$ cat src/rtl/boot_loader_pkg.sv
// Shared types and constants for the boot loader: FSM state encoding,
// word/header geometry and the helper that decides which states accept bytes.
package boot_loader_pkg;

   typedef enum logic [2:0] {
      HDR0,
      HDR1,
      COLLECT,
      WRITE,
      CHK,
      DONE,
      ERR
   } state_t;

   localparam int BYTES_PER_WORD = 4;
   localparam int WORD_STRIDE    = 4;
   localparam int HDR_BYTE_W     = 8;
   localparam int COUNT_W        = 16;
   localparam int WORD_W         = 32;

   // States that take a stream byte; in_ready is registered from this.
   function automatic logic is_accepting(input state_t s);
      return (s == HDR0) || (s == HDR1) || (s == COLLECT) || (s == CHK);
   endfunction

endpackage

$ cat src/rtl/boot_loader_word_assembler.sv
// Little-endian byte-to-word shift register: first byte ends up in [7:0],
// the fourth in [31:24]. word_full flags the shift that completes a word.
module word_assembler
   import boot_loader_pkg::*;
(
   input  logic              clk,
   input  logic              reset,
   input  logic              shift_en,
   input  logic [7:0]        byte_in,
   input  logic              clear,
   output logic [WORD_W-1:0] word_out,
   output logic              word_full
);

   logic [1:0] byte_cnt;

   always_ff @(posedge clk) begin
      if (!reset || clear) begin
         word_out <= '0;
         byte_cnt <= '0;
      end else if (shift_en) begin
         word_out <= {byte_in, word_out[WORD_W-1:8]};
         byte_cnt <= byte_cnt + 2'd1;
      end
   end

   // High in the cycle whose edge shifts in the last byte of a word.
   assign word_full = shift_en && (byte_cnt == 2'(BYTES_PER_WORD - 1));

endmodule

$ cat src/rtl/boot_loader.sv
// Byte-stream program loader: writes count words into memory, then releases
// the CPU. Define BOOT_LOADER_CHECKSUM_EN to require a trailing XOR byte.
module boot_loader
   import boot_loader_pkg::*;
#(
   parameter logic [31:0] BASE_ADDR = 32'h0000_0000,
   parameter int          MAX_WORDS = 64
) (
   input  logic        clk,
   input  logic        reset,
   input  logic        in_valid,
   input  logic [7:0]  in_data,
   output logic        in_ready,
   output logic [31:0] mem_addr,
   output logic [31:0] mem_wd,
   output logic        mem_wr,
   output logic        cpu_reset,
   output logic        boot_done,
   output logic        boot_err,
   output logic [15:0] words_loaded
);

   localparam logic [COUNT_W-1:0] MAX_COUNT = COUNT_W'(MAX_WORDS);

   state_t              state;
   state_t              state_next;
   logic [COUNT_W-1:0]  count;
   logic [COUNT_W-1:0]  hdr_count;
   logic [COUNT_W-1:0]  words_next;
   logic                take;
   logic                shift_en;
   logic                clear;
   logic                word_full;
   logic [WORD_W-1:0]   word;

`ifdef BOOT_LOADER_CHECKSUM_EN
   localparam state_t AFTER_LAST = CHK;
   logic [7:0] xor_acc;
`else
   localparam state_t AFTER_LAST = DONE;
`endif

   assign take       = in_valid & in_ready;
   assign shift_en   = take && (state == COLLECT);
   assign clear      = (state == HDR0) || (state == HDR1);
   assign hdr_count  = {in_data, count[HDR_BYTE_W-1:0]};
   assign words_next = words_loaded + 16'd1;

   word_assembler u_assembler (
      .clk       (clk),
      .reset     (reset),
      .shift_en  (shift_en),
      .byte_in   (in_data),
      .clear     (clear),
      .word_out  (word),
      .word_full (word_full)
   );

   always_ff @(posedge clk) begin
      if (!reset) begin
         state    <= HDR0;
         in_ready <= 1'b0;
      end else begin
         state    <= state_next;
         in_ready <= is_accepting(state_next);
      end
   end

   always_comb begin
      state_next = state;
      case (state)
         HDR0:    if (take) state_next = HDR1;
         HDR1: begin
            if (take) begin
               if (hdr_count == '0 || hdr_count > MAX_COUNT) state_next = ERR;
               else                                          state_next = COLLECT;
            end
         end
         COLLECT: if (word_full) state_next = WRITE;
         WRITE:   state_next = (words_next == count) ? AFTER_LAST : COLLECT;
`ifdef BOOT_LOADER_CHECKSUM_EN
         CHK:     if (take) state_next = (in_data == xor_acc) ? DONE : ERR;
`else
         // Unreachable without the checksum option; fail safe.
         CHK:     state_next = ERR;
`endif
         DONE:    state_next = DONE;
         ERR:     state_next = ERR;
         default: state_next = ERR;
      endcase
   end

   always_ff @(posedge clk) begin
      if (!reset) begin
         count        <= '0;
         words_loaded <= '0;
      end else begin
         if (take && state == HDR0) count[HDR_BYTE_W-1:0]       <= in_data;
         if (take && state == HDR1) count[COUNT_W-1:HDR_BYTE_W] <= in_data;
         if (state == WRITE)        words_loaded                <= words_next;
      end
   end

`ifdef BOOT_LOADER_CHECKSUM_EN
   always_ff @(posedge clk) begin
      if (!reset)        xor_acc <= '0;
      else if (shift_en) xor_acc <= xor_acc ^ in_data;
   end
`endif

   // Address wraps modulo 2^32 by construction.
   assign mem_addr  = BASE_ADDR + (32'(words_loaded) * 32'(WORD_STRIDE));
   assign mem_wd    = word;
   assign mem_wr    = (state == WRITE);
   assign cpu_reset = (state != DONE);
   assign boot_done = (state == DONE);
   assign boot_err  = (state == ERR);

endmodule

$ cat config.mk
export PLATFORM = ihp-sg13g2
export DESIGN_NAME = boot_loader
export DESIGN_NICKNAME = d
export VERILOG_FILES = /design/src/rtl/boot_loader_pkg.sv /design/src/rtl/boot_loader_word_assembler.sv /design/src/rtl/boot_loader.sv
export SDC_FILE = /design/constraint.sdc
export NUM_CORES = 1
export LEC_CHECK = 0
export ABC_CLOCK_PERIOD_IN_PS = 3700
export BUFFER_PORTS_ARGS = -buffer_cell sg13g2_buf_2
export CORE_UTILIZATION = 49
export CTS_CLUSTER_DIAMETER = 60
export CTS_CLUSTER_SIZE = 5
export DETAILED_ROUTE_END_ITERATION = 12
export GPL_ROUTABILITY_DRIVEN = 1
export GPL_TIMING_DRIVEN = 0
export HOLD_SLACK_MARGIN = 0.06
export PLACE_DENSITY = 0.74
export SETUP_SLACK_MARGIN = 0.5
export SLEW_MARGIN = 20
export SYNTH_ARGS = -nofsm -noshare
export SYNTH_HDL_FRONTEND = slang
export SYNTH_SLANG_ARGS = --single-unit
$ cat constraint.sdc
create_clock -name clk -period 3.7 [get_ports clk]
set_input_delay 0.925 -clock clk [delete_from_list [all_inputs] [get_ports clk]]
set_output_delay 0.925 -clock clk [all_outputs]
set_load 0.02 [all_outputs]
# Word level (Yosys, flattened, before mapping)
# Index checks and enable logic that the tools add are counted.
# totals
regBits	70
# op_classes
addsub	2
order_cmp	1
eq_ne	11
muxes	6
bitwise	1
n_reduce_logical	14
# op_table
op	n
$add A16 B1 Y16 const B	1
$eq A16 B16 Y1	1
$gt A16 B7 Y1 const B	1
$logic_not A16 Y1	1
$mux W3	5
$pmux W3 S5	1
$eq A3 B2 Y1 const B	3
$eq A3 B3 Y1 const B	3
$eq A3 B1 Y1 const B	2
$logic_not A3 Y1	2
$logic_or A1 B1 Y1	6
$logic_and A1 B1 Y1	4
$ne A3 B3 Y1 const B	1
$add A2 B1 Y2 const B	1
$eq A2 B2 Y1 const B	1
$and A1 B1 Y1	1
$logic_not A1 Y1	1

# Depth between registers and ports, before layout
# Gate-level depths: netlist (run 1).
# logic_depth
depth_word	9
depth_mapped	8

# By module
# Synthesis (run 1) repeated with hierarchy kept, for this count alone.
# unflattened
hier_cells	443
area_unflattened_um2	7390.0
# modules_own_cells
module	n_inst	cells_per_inst	area_each_um2	seq_area_each_um2
boot_loader	1	294	4385.4	1763.6
word_assembler	1	149	3004.6	1665.6

# Least setup slack after synthesis (run 1)
# No wires, ideal clock.
# synth_timing
path_kind	input to register
from	input in_valid
to	register count[15]
setup_ns	0.117
arrival_time_ns	1.636
path_slack_ns	1.947
path_stages	6
n_path_buf	2
path_cell_list	nand3_1 buf_1 nor3_1 buf_1 mux2_1 and2_1
# synth_between
elab_chain_len	2
# synth_rtl
item	line	rtl
start: declaration	boot_loader.sv:11	input logic in_valid,
$and A1 B1 Y1	boot_loader.sv:43	assign take = in_valid & in_ready;
$logic_and A1 B1 Y1	boot_loader.sv:99	if (take && state == HDR1) count[COUNT_W-1:HDR_BYTE_W] <= in_data;
end signal: indexed assignment	boot_loader.sv:98	if (take && state == HDR0) count[HDR_BYTE_W-1:0] <= in_data;
end signal: indexed assignment	boot_loader.sv:99	
end: declaration	boot_loader.sv:27	logic [COUNT_W-1:0] count;
# No other way between the ends.
# A chain may end at the register's enable or synchronous reset.

# Worst setup path after layout (run 1)
# layout_timing
from	register state[1]
to	output mem_wr
# layout_between
elab_chain_len	1
# layout_rtl
item	line	rtl
start: declaration	boot_loader.sv:25	state_t state;
start signal: assignment	boot_loader.sv:64	state <= state_next;
$eq A3 B2 Y1	boot_loader.sv:114	assign mem_wr = (state == WRITE);
end: declaration	boot_loader.sv:16	output logic mem_wr,
# No other way between the ends.

==> run_results.csv, run 1 <==
group,metric,value,unit
route,drc,0,
power,leakagePower,354.7,nW
route,route.final.wire_length,13.61,mm
floorplanning,num_io_pins,96,
clock_tree,cts_hold_buf,0,
worst_setup_path,crit_path_end_kind,"output port",
synth,synthesis.area,6946,sq um
clock_tree,cts_inserted_buffers,17,
floorplanning,die-area,23730,sq um
sta,tightestPinTransition,0.3432,ns
place,postPlaceCellArea,8410,sq um
worst_hold_path,hold_end,"u_assembler.word_out[2]",
route,wire_per_inst,21.03,microns
floorplanning,nWellTaps,0,
worst_hold_path,hold_path_depth,2,
floorplanning,die_x,154.1,microns
floorplanning,initial_utilization,49.99,%
layout,final_design_area_no_fill,8856,sq um
power,power.density,191.1,nW/um^2
global_route,global_route.overflow_total,0,
worst_setup_path,timing.critical_path.fanout_max,8,
clock_tree,clock_sinks,70,
synth,post_synth.cell_area_avg,15.86,sq um
route,routedLengthmetal2,8.021,mm
sta,fin_tns_setup,0,ns
floorplanning,core,13890,sq um
worst_setup_path,critical_path.reg2reg.startpoint,"words_loaded[4]",
clock_tree,h-tree-depth,4,
layout,area.growth.synth_to_final,27.51,%
sta,achievable-frequency,496.1,MHz
sta,final_hold_viol_count,0,
floorplanning,number_of_rows_created_at_floorplan,31,
synth,synth.yosys.seq_area_share,49.37,%
synth,postSynthCellCount,438,
clock_tree,ctsLongestPathBuffers,2,
global_route,grt_pass1_vias,3327,
power,power.ir.vdd_worst,4.234,mV
worst_setup_path,timing_worst_setup_path_type,"flop to output port",
worst_setup_path,cp_data_arrival_time,1.09,ns
layout,layout_commonest_cell,"sg13g2_nand2_1",
place,numPortBuffers,79,
clock_tree,clock-root-buffer,"sg13g2_buf_4",
route,antenna_violating_nets_post_route,0,
worst_setup_path,depth_of_the_most_critical_reg_to_reg_path,8,
floorplanning,die_y,154.1,microns
layout,fin_nets,650,
global_route,total_global_route_track_usage,8.119,%
status,status,"finished, violations left",
worst_setup_path,crit-reg2reg-capture,"state[2]",
clock_tree,clk_pin_slew_worst_paths,0.03,ns
clock_tree,clock_latency,0.34,ns
layout,layout.cells.most_common_list,"sg13g2_nand2_1, sg13g2_buf_2, sg13g2_buf_1",
synth,synth-seq-cells,70,
route,drt_first_pass_iters,4,
clock_tree,cts.repair.resized,0,
sta,min_period,2.016,ns
place,dp_hpwl,10.87,mm
sta,setup_viol,0,
clock_tree,postCtsSetupRepairBufs,0,
global_route,grt_antenna_before_repair,0,
sta,slew_violations,0,
layout,layout-drive-gt1-share,15.30,%
worst_setup_path,r2r_slack,1.93,ns
route,via_count,3218,
status,violated_checks,"max-fanout violations",
worst_setup_path,critical_path_rt,2.77,ns
route,routed_via_density,4.974,
sta,clock-skew-final,0.003955,ns
clock_tree,cts_tree,"done",
route,metal4_wirelength,97,microns
sta,grt_setup_unrepaired,"no",
place,post-place-cells,620,
sta,drv_fanout,1,
job,max-cap-violations,0,
global_route,grt_start_max_net_pins,17,
synth,synth_warn,1,
layout,num_antenna_cells,0,
worst_hold_path,hold_class,"flop to flop",
place,gp_congestion,0.4962,
route,detailroute.wirelength.metal3,5.485,mm
global_route,wire_length_of_the_first_global_routing_pass,21.77,mm
sta,worst_slew_margin_rel,86.31,%
synth,synthDistinctLibCells,29,
sta,period_share,54.48,%
layout,finish.cell_count_without_fillers,647,
route,detailed_route_iter0_violations,176,
worst_setup_path,worst_setup_path_start_kind,"flop",
route,route.top_layer_used,"Metal4",
worst_hold_path,hold_path_startpoint,"u_assembler.word_out[2]",
==> report_power, final <==
part           total (W)  internal [W]  switching [W]
registers        0.00105       0.00104     0.00000859
clock network   0.000550      0.000334       0.000216
logic          0.0000962     0.0000374      0.0000587
==> sequential cells by signal, indices dropped and copies added (netlist names) <==
signal	cells
u_assembler.byte_cnt	2
count	16
u_assembler.word_out	32
in_ready	1
state	3
words_loaded	16
==> worst max path at each step <==
stage / startpoint / endpoint / slack (ns) / cells past startpoint
finish: state[1] / mem_wr / 1.68 / 4
floorplan: in_valid / count[15] / 1.95 / 6
detailed placement: in_valid / u_assembler.word_out[28] / 1.64 / 8
global route: state[1] / mem_wr / 1.58 / 4
CTS: state[1] / mem_wr / 1.68 / 4
global placement: in_valid / u_assembler.word_out[17] / 1.75 / 7
==> worst max-delay path, stage by stage (launching register included) <==
cell and delay, ns:
sg13g2_dfrbpq_1 0.26, sg13g2_nand3b_1 0.11, sg13g2_buf_1 0.18, sg13g2_inv_1 0.09
sg13g2_buf_2 0.12
==> cell type report <==
type | instances | area (sq um)
clock buffer | 17 | 391.9
clock inverter | 10 | 54.43
multi-input combinational | 300 | 2994
fill | 752 | 5037
sequential | 70 | 3429
inverter | 11 | 59.88
buffer | 55 | 448.2
tie | 86 | 624.2
timing repair buffer | 98 | 854.6
==> synth_stat cells <==
library cell / instances / area (sq um)
sg13g2_buf_8: 3 / 70.76
sg13g2_a21o_1: 2 / 25.40
sg13g2_nand4_1: 7 / 76.20
sg13g2_nor2_1: 17 / 123.4
sg13g2_or2_1: 3 / 27.22
sg13g2_nand2b_1: 6 / 54.43
sg13g2_xnor2_1: 23 / 333.8
sg13g2_or3_1: 2 / 25.40
sg13g2_nand3_1: 8 / 72.58
sg13g2_nand2_1: 82 / 595.1
sg13g2_o21ai_1: 6 / 54.43
sg13g2_a221oi_1: 4 / 58.06
sg13g2_nor2b_1: 11 / 99.79
sg13g2_tiehi: 1 / 7.258
sg13g2_inv_1: 11 / 59.88
sg13g2_mux2_1: 19 / 344.7
sg13g2_nand3b_1: 4 / 50.80
sg13g2_and3_1: 3 / 38.10
sg13g2_a22oi_1: 1 / 10.85
sg13g2_buf_1: 52 / 377.4
sg13g2_nor3_1: 7 / 63.50
sg13g2_a21oi_1: 43 / 390.1
sg13g2_or4_1: 3 / 43.55
sg13g2_and4_1: 2 / 29.03
sg13g2_xor2_1: 7 / 101.6
sg13g2_and2_1: 33 / 299.4
sg13g2_dfrbpq_1: 70 / 3429
sg13g2_nor4_1: 7 / 76.20
sg13g2_tielo: 1 / 7.258
==> cells by family after synthesis <==
family          count (synthesis)  synth area share, %
simple gates                  195                24.11
compound gates                 56                7.758
other cells                     2               0.2090
xor+xnor                       30                6.270
flops                          70                49.37
buf+inv                        66                7.315
mux                            19                4.963
==> per-layer routing <==
layer,global-route usage (%),vias to the layer above
Metal1,-,1802
Metal2,22.62,1381
Metal3,11.25,35
Metal4,0,0
Metal5,0,-
==> per-stage QoR <==
stage / utilization [%] / total power [W] / hold WS (ns) / worst slack [ns]
after floorplan: - / 0.001124 / 0.3084 / 1.947
after global placement: 59.54 / 0.001146 / 0.2849 / 1.746
after detailed placement: 60.53 / 0.001151 / 0.2899 / 1.644
after CTS: 63.75 / 0.001703 / 0.2989 / 1.675
after global routing: 63.75 / 0.001756 / 0.3078 / 1.579
final: 63.75 / 0.001693 / 0.2956 / 1.684
Power figures use the tool's default switching activity.
==> run 2, diff against run 1 <==
Settings changed: ABC_AREA set to 1, ABC_CLOCK_PERIOD_IN_PS 3700 to 1700, PLACE_DENSITY 0.74 to 0.78.
Clock period 3.7 ns to 1.7 ns, I/O delays scaled along.
==> run 2 against run 1 <==
Net effect: the flow finishes with violations (max-fanout violations, negative setup slack); critical path depth grew 13; final cell count grew 13%; count of clock-buffer cells in the layout is the same; final area grew 12%; largest power group unchanged; highest routed layer unchanged.
==> run_results.csv, run 2 <==
group,metric,value,unit
clock_tree,cts_inserted_buffers,17,
synth,synthesis.area,6564,sq um
synth,synth_top_area_share,52.24,%
synth,synth.yosys.seq_area_share,52.24,%
synth,synth.cells.most_frequent,"sg13g2_dfrbpq_1, sg13g2_a21oi_1, sg13g2_o21ai_1",
layout,top_register,"u_assembler.word_out",
worst_setup_path,cell_chain_critical_path,"buf_8 > buf_1 > nand3_1 > nor3_2 > nand4_1 > buf_2 > buf_1 > nand2_1 > nand3_1 > nand2_1 > nor2b_1 > nand2_1 > nor2b_1 > nand3_1 > nor2b_2 > nand4_1 > a21oi_1",
power,power.ir.vdd_worst,6.068,mV
sta,slew_violations,0,
global_route,groute.layer.metal3.usage,13.63,%
layout,fin_nets,733,
route,antenna_violating_nets_post_route,0,
synth,synth-seq-cells,70,
clock_tree,h-tree-depth,4,
worst_setup_path,timing_worst_setup_path_type,"flop to flop",
floorplanning,die-area,22720,sq um
synth,synthDistinctLibCells,20,
layout,finish.utilization,75.99,%
worst_setup_path,crit_path_end_kind,"flop",
place,gp_congestion,0.5304,
route,wire_per_inst,23.34,microns
synth,post_synth.cell_area_avg,14.43,sq um
global_route,grt_util_metal2,23.66,%
worst_setup_path,worst_setup_path_start_kind,"flop",
route,detailroute.wirelength.metal3,6.835,mm
floorplanning,die_x,150.7,microns
layout,layout_commonest_cell,"sg13g2_buf_1",
route,drt_first_pass_iters,5,
clock_tree,clock-root-buffer,"sg13g2_buf_4",
floorplanning,core,13060,sq um
layout,final-seq-area,3464,sq um
synth,synth_area_leader_cell,"sg13g2_dfrbpq_1",
worst_setup_path,slowest_stage,"sg13g2_nand4_1",
place,dp_hpwl,11.24,mm
job,max-cap-violations,0,
worst_setup_path,crit_path_max_incr_delay,0.21,ns
sta,worst_slack,-0.3793,ns
clock_tree,clk_pin_slew_worst_paths,0.03,ns
global_route,global_route.overflow_total,0,
worst_setup_path,critical_path_rt,1.91,ns
floorplanning,die_y,150.7,microns
worst_hold_path,hold_class,"flop to flop",
route,drc,0,
clock_tree,cts_hold_buf,0,
synth,ys.flop_type,"sg13g2_dfrbpq_1",
layout,area.growth.synth_to_final,51.22,%
power,leakagePower,289.1,nW
status,status,"finished, violations left",
route,routedLengthmetal2,9.002,mm
sta,min_period,2.079,ns
sta,setup_viol,6,
synth,synthTopCellsByArea,"sg13g2_dfrbpq_1, sg13g2_a21oi_1, sg13g2_o21ai_1, sg13g2_nand2_1, sg13g2_buf_1",
floorplanning,initial_utilization,50.25,%
worst_setup_path,cp_data_arrival_time,2.29,ns
sta,period_share,122.3,%
global_route,gr-usage-metal4,0.6726,%
layout,top_regs,"u_assembler.word_out x32, count x16, words_loaded x16",
clock_tree,cts_tree,"done",
route,route.final.wire_length,17.04,mm
sta,fin_worst_hold_slack,0.2903,ns
sta,grt_setup_unrepaired,"yes",
layout,layout.cells.most_common_list,"sg13g2_buf_1, sg13g2_buf_2, sg13g2_tiehi",
clock_tree,clock_sinks,70,
route,routed_via_density,5.460,
floorplanning,num_io_pins,96,
route,metal4_wirelength,1.201,mm
global_route,wire_length_of_the_first_global_routing_pass,23.41,mm
synth,synth_warn,1,
global_route,total_global_route_track_usage,9.186,%
route,detailed_route_iter0_violations,289,
layout,num_antenna_cells,0,
clock_tree,clock_latency,0.34,ns
global_route,grt_pass1_vias,3608,
layout,largest_reg_flops,32,
synth,synthMostInstantiatedCell,"sg13g2_dfrbpq_1",
sta,tightestPinTransition,0.2282,ns
global_route,grt_most_used_layer,"Metal2",
clock_tree,ctsLongestPathBuffers,2,
global_route,grt_start_max_net_pins,17,
worst_setup_path,timing.critical_path.fanout_max,4,
sta,achievable-frequency,480.9,MHz
global_route,grt_antenna_before_repair,0,
floorplanning,number_of_rows_created_at_floorplan,30,
layout,final.fill_count,523,
layout,layout-drive-gt1-share,28.22,%
sta,clock-skew-final,0.008714,ns
route,via_count,3986,
sta,drv_fanout,1,
layout,area_occupied_by_multi_input_gates,2542,sq um
place,numPortBuffers,78,
power,power.density,381.6,nW/um^2
status,violated_checks,"max-fanout violations, negative setup slack",
sta,final_hold_viol_count,0,
sta,worst_slew_margin_rel,90.90,%
synth,postSynthCellCount,455,
floorplanning,nWellTaps,0,
## run 2: cell types whose count changed in the layout (fill, tap and decap cells not counted), moves of 9 or more
cell and change:
sg13g2_nand3_1 +9, sg13g2_and2_1 -33, sg13g2_a21oi_1 +19, sg13g2_xnor2_1 -14
sg13g2_mux2_1 -19, sg13g2_dfrbpq_1 -19, sg13g2_inv_1 +42, sg13g2_dfrbpq_2 +19
sg13g2_buf_1 +23, sg13g2_o21ai_1 +62, sg13g2_nand2_1 -38, sg13g2_buf_8 +22
sg13g2_nand2_2 +18
## run 2: final cells by class
class | instances | share of cell area, %
Buffer | 51 | 5.191
Clock buffer | 17 | 3.948
Tie cell | 86 | 6.288
Inverter | 64 | 3.930
Clock inverter | 10 | 0.5483
Timing Repair Buffer | 164 | 19.59
Sequential cell | 70 | 34.89
Multi-Input combinational cell | 268 | 25.61
## run 2: path summary, 6_finish.rpt
kind | start | end | slack [ns] | cells past startpoint
max | words_loaded[0] | state[0] | -0.38 | 17
max reg2reg | words_loaded[0] | state[0] | -0.38 | 17
min reg2reg | u_assembler.word_out[5] | u_assembler.word_out[5] | 0.29 | 2
min | u_assembler.word_out[5] | u_assembler.word_out[5] | 0.29 | 2
## run 2: repair_timing
item | in CTS | in global routing
gates resized for setup | 72 | 83
setup buffers | 30 | 37
endpoints found under the setup margin | 64 | 71
pin swaps | 14 | 28
## run 2: where the power goes
part	switching, W	internal [W]
combinational	0.000172	0.000104
clock	0.000492	0.000728
sequential	0.0000165	0.00228
## run 2: routing by layer
layer,up-vias,share of wire (%)
Metal4,0,7.0
Metal1,1978,-
Metal3,190,40
Metal2,1818,53
Metal5,-,0
## run 2: critical path: cells and delay by family (launching register included)
| family | cells | cell delay, ns |
|---|---|---|
| AOI/OAI and AO/OA | 1 | 0.11 |
| buffers and inverters | 4 | 0.36 |
| and+or+nand+nor | 12 | 1.28 |
| DFF | 1 | 0.19 |
## run 2: stage by stage
step | cells | worst slack, ns | instance area (sq um) | TNS, ns | power (W)
2_1_floorplan | 539 | -0.07024 | 7192 | -0.2307 | 0.002453
3_3_place_gp | 617 | -0.3197 | 7900 | -1.206 | 0.002504
3_5_place_dp | 636 | -0.5565 | 8038 | -2.986 | 0.002518
4_1_cts | 693 | -0.1665 | 9019 | -0.7306 | 0.003729
5_1_grt | 730 | -0.5439 | 9927 | -2.731 | 0.003900
6_report | 730 | -0.3793 | 9927 | -1.681 | 0.003788
## run 2: kinds of logic after synthesis
kind of cell	after synthesis	share of synthesized area (%)
and+or+nand+nor	121	15.45
buffers and inverters	115	10.95
other	2	0.2211
DFF	70	52.24
AOI/OAI and AO/OA	137	18.93
xor gates and xnor gates	10	2.211
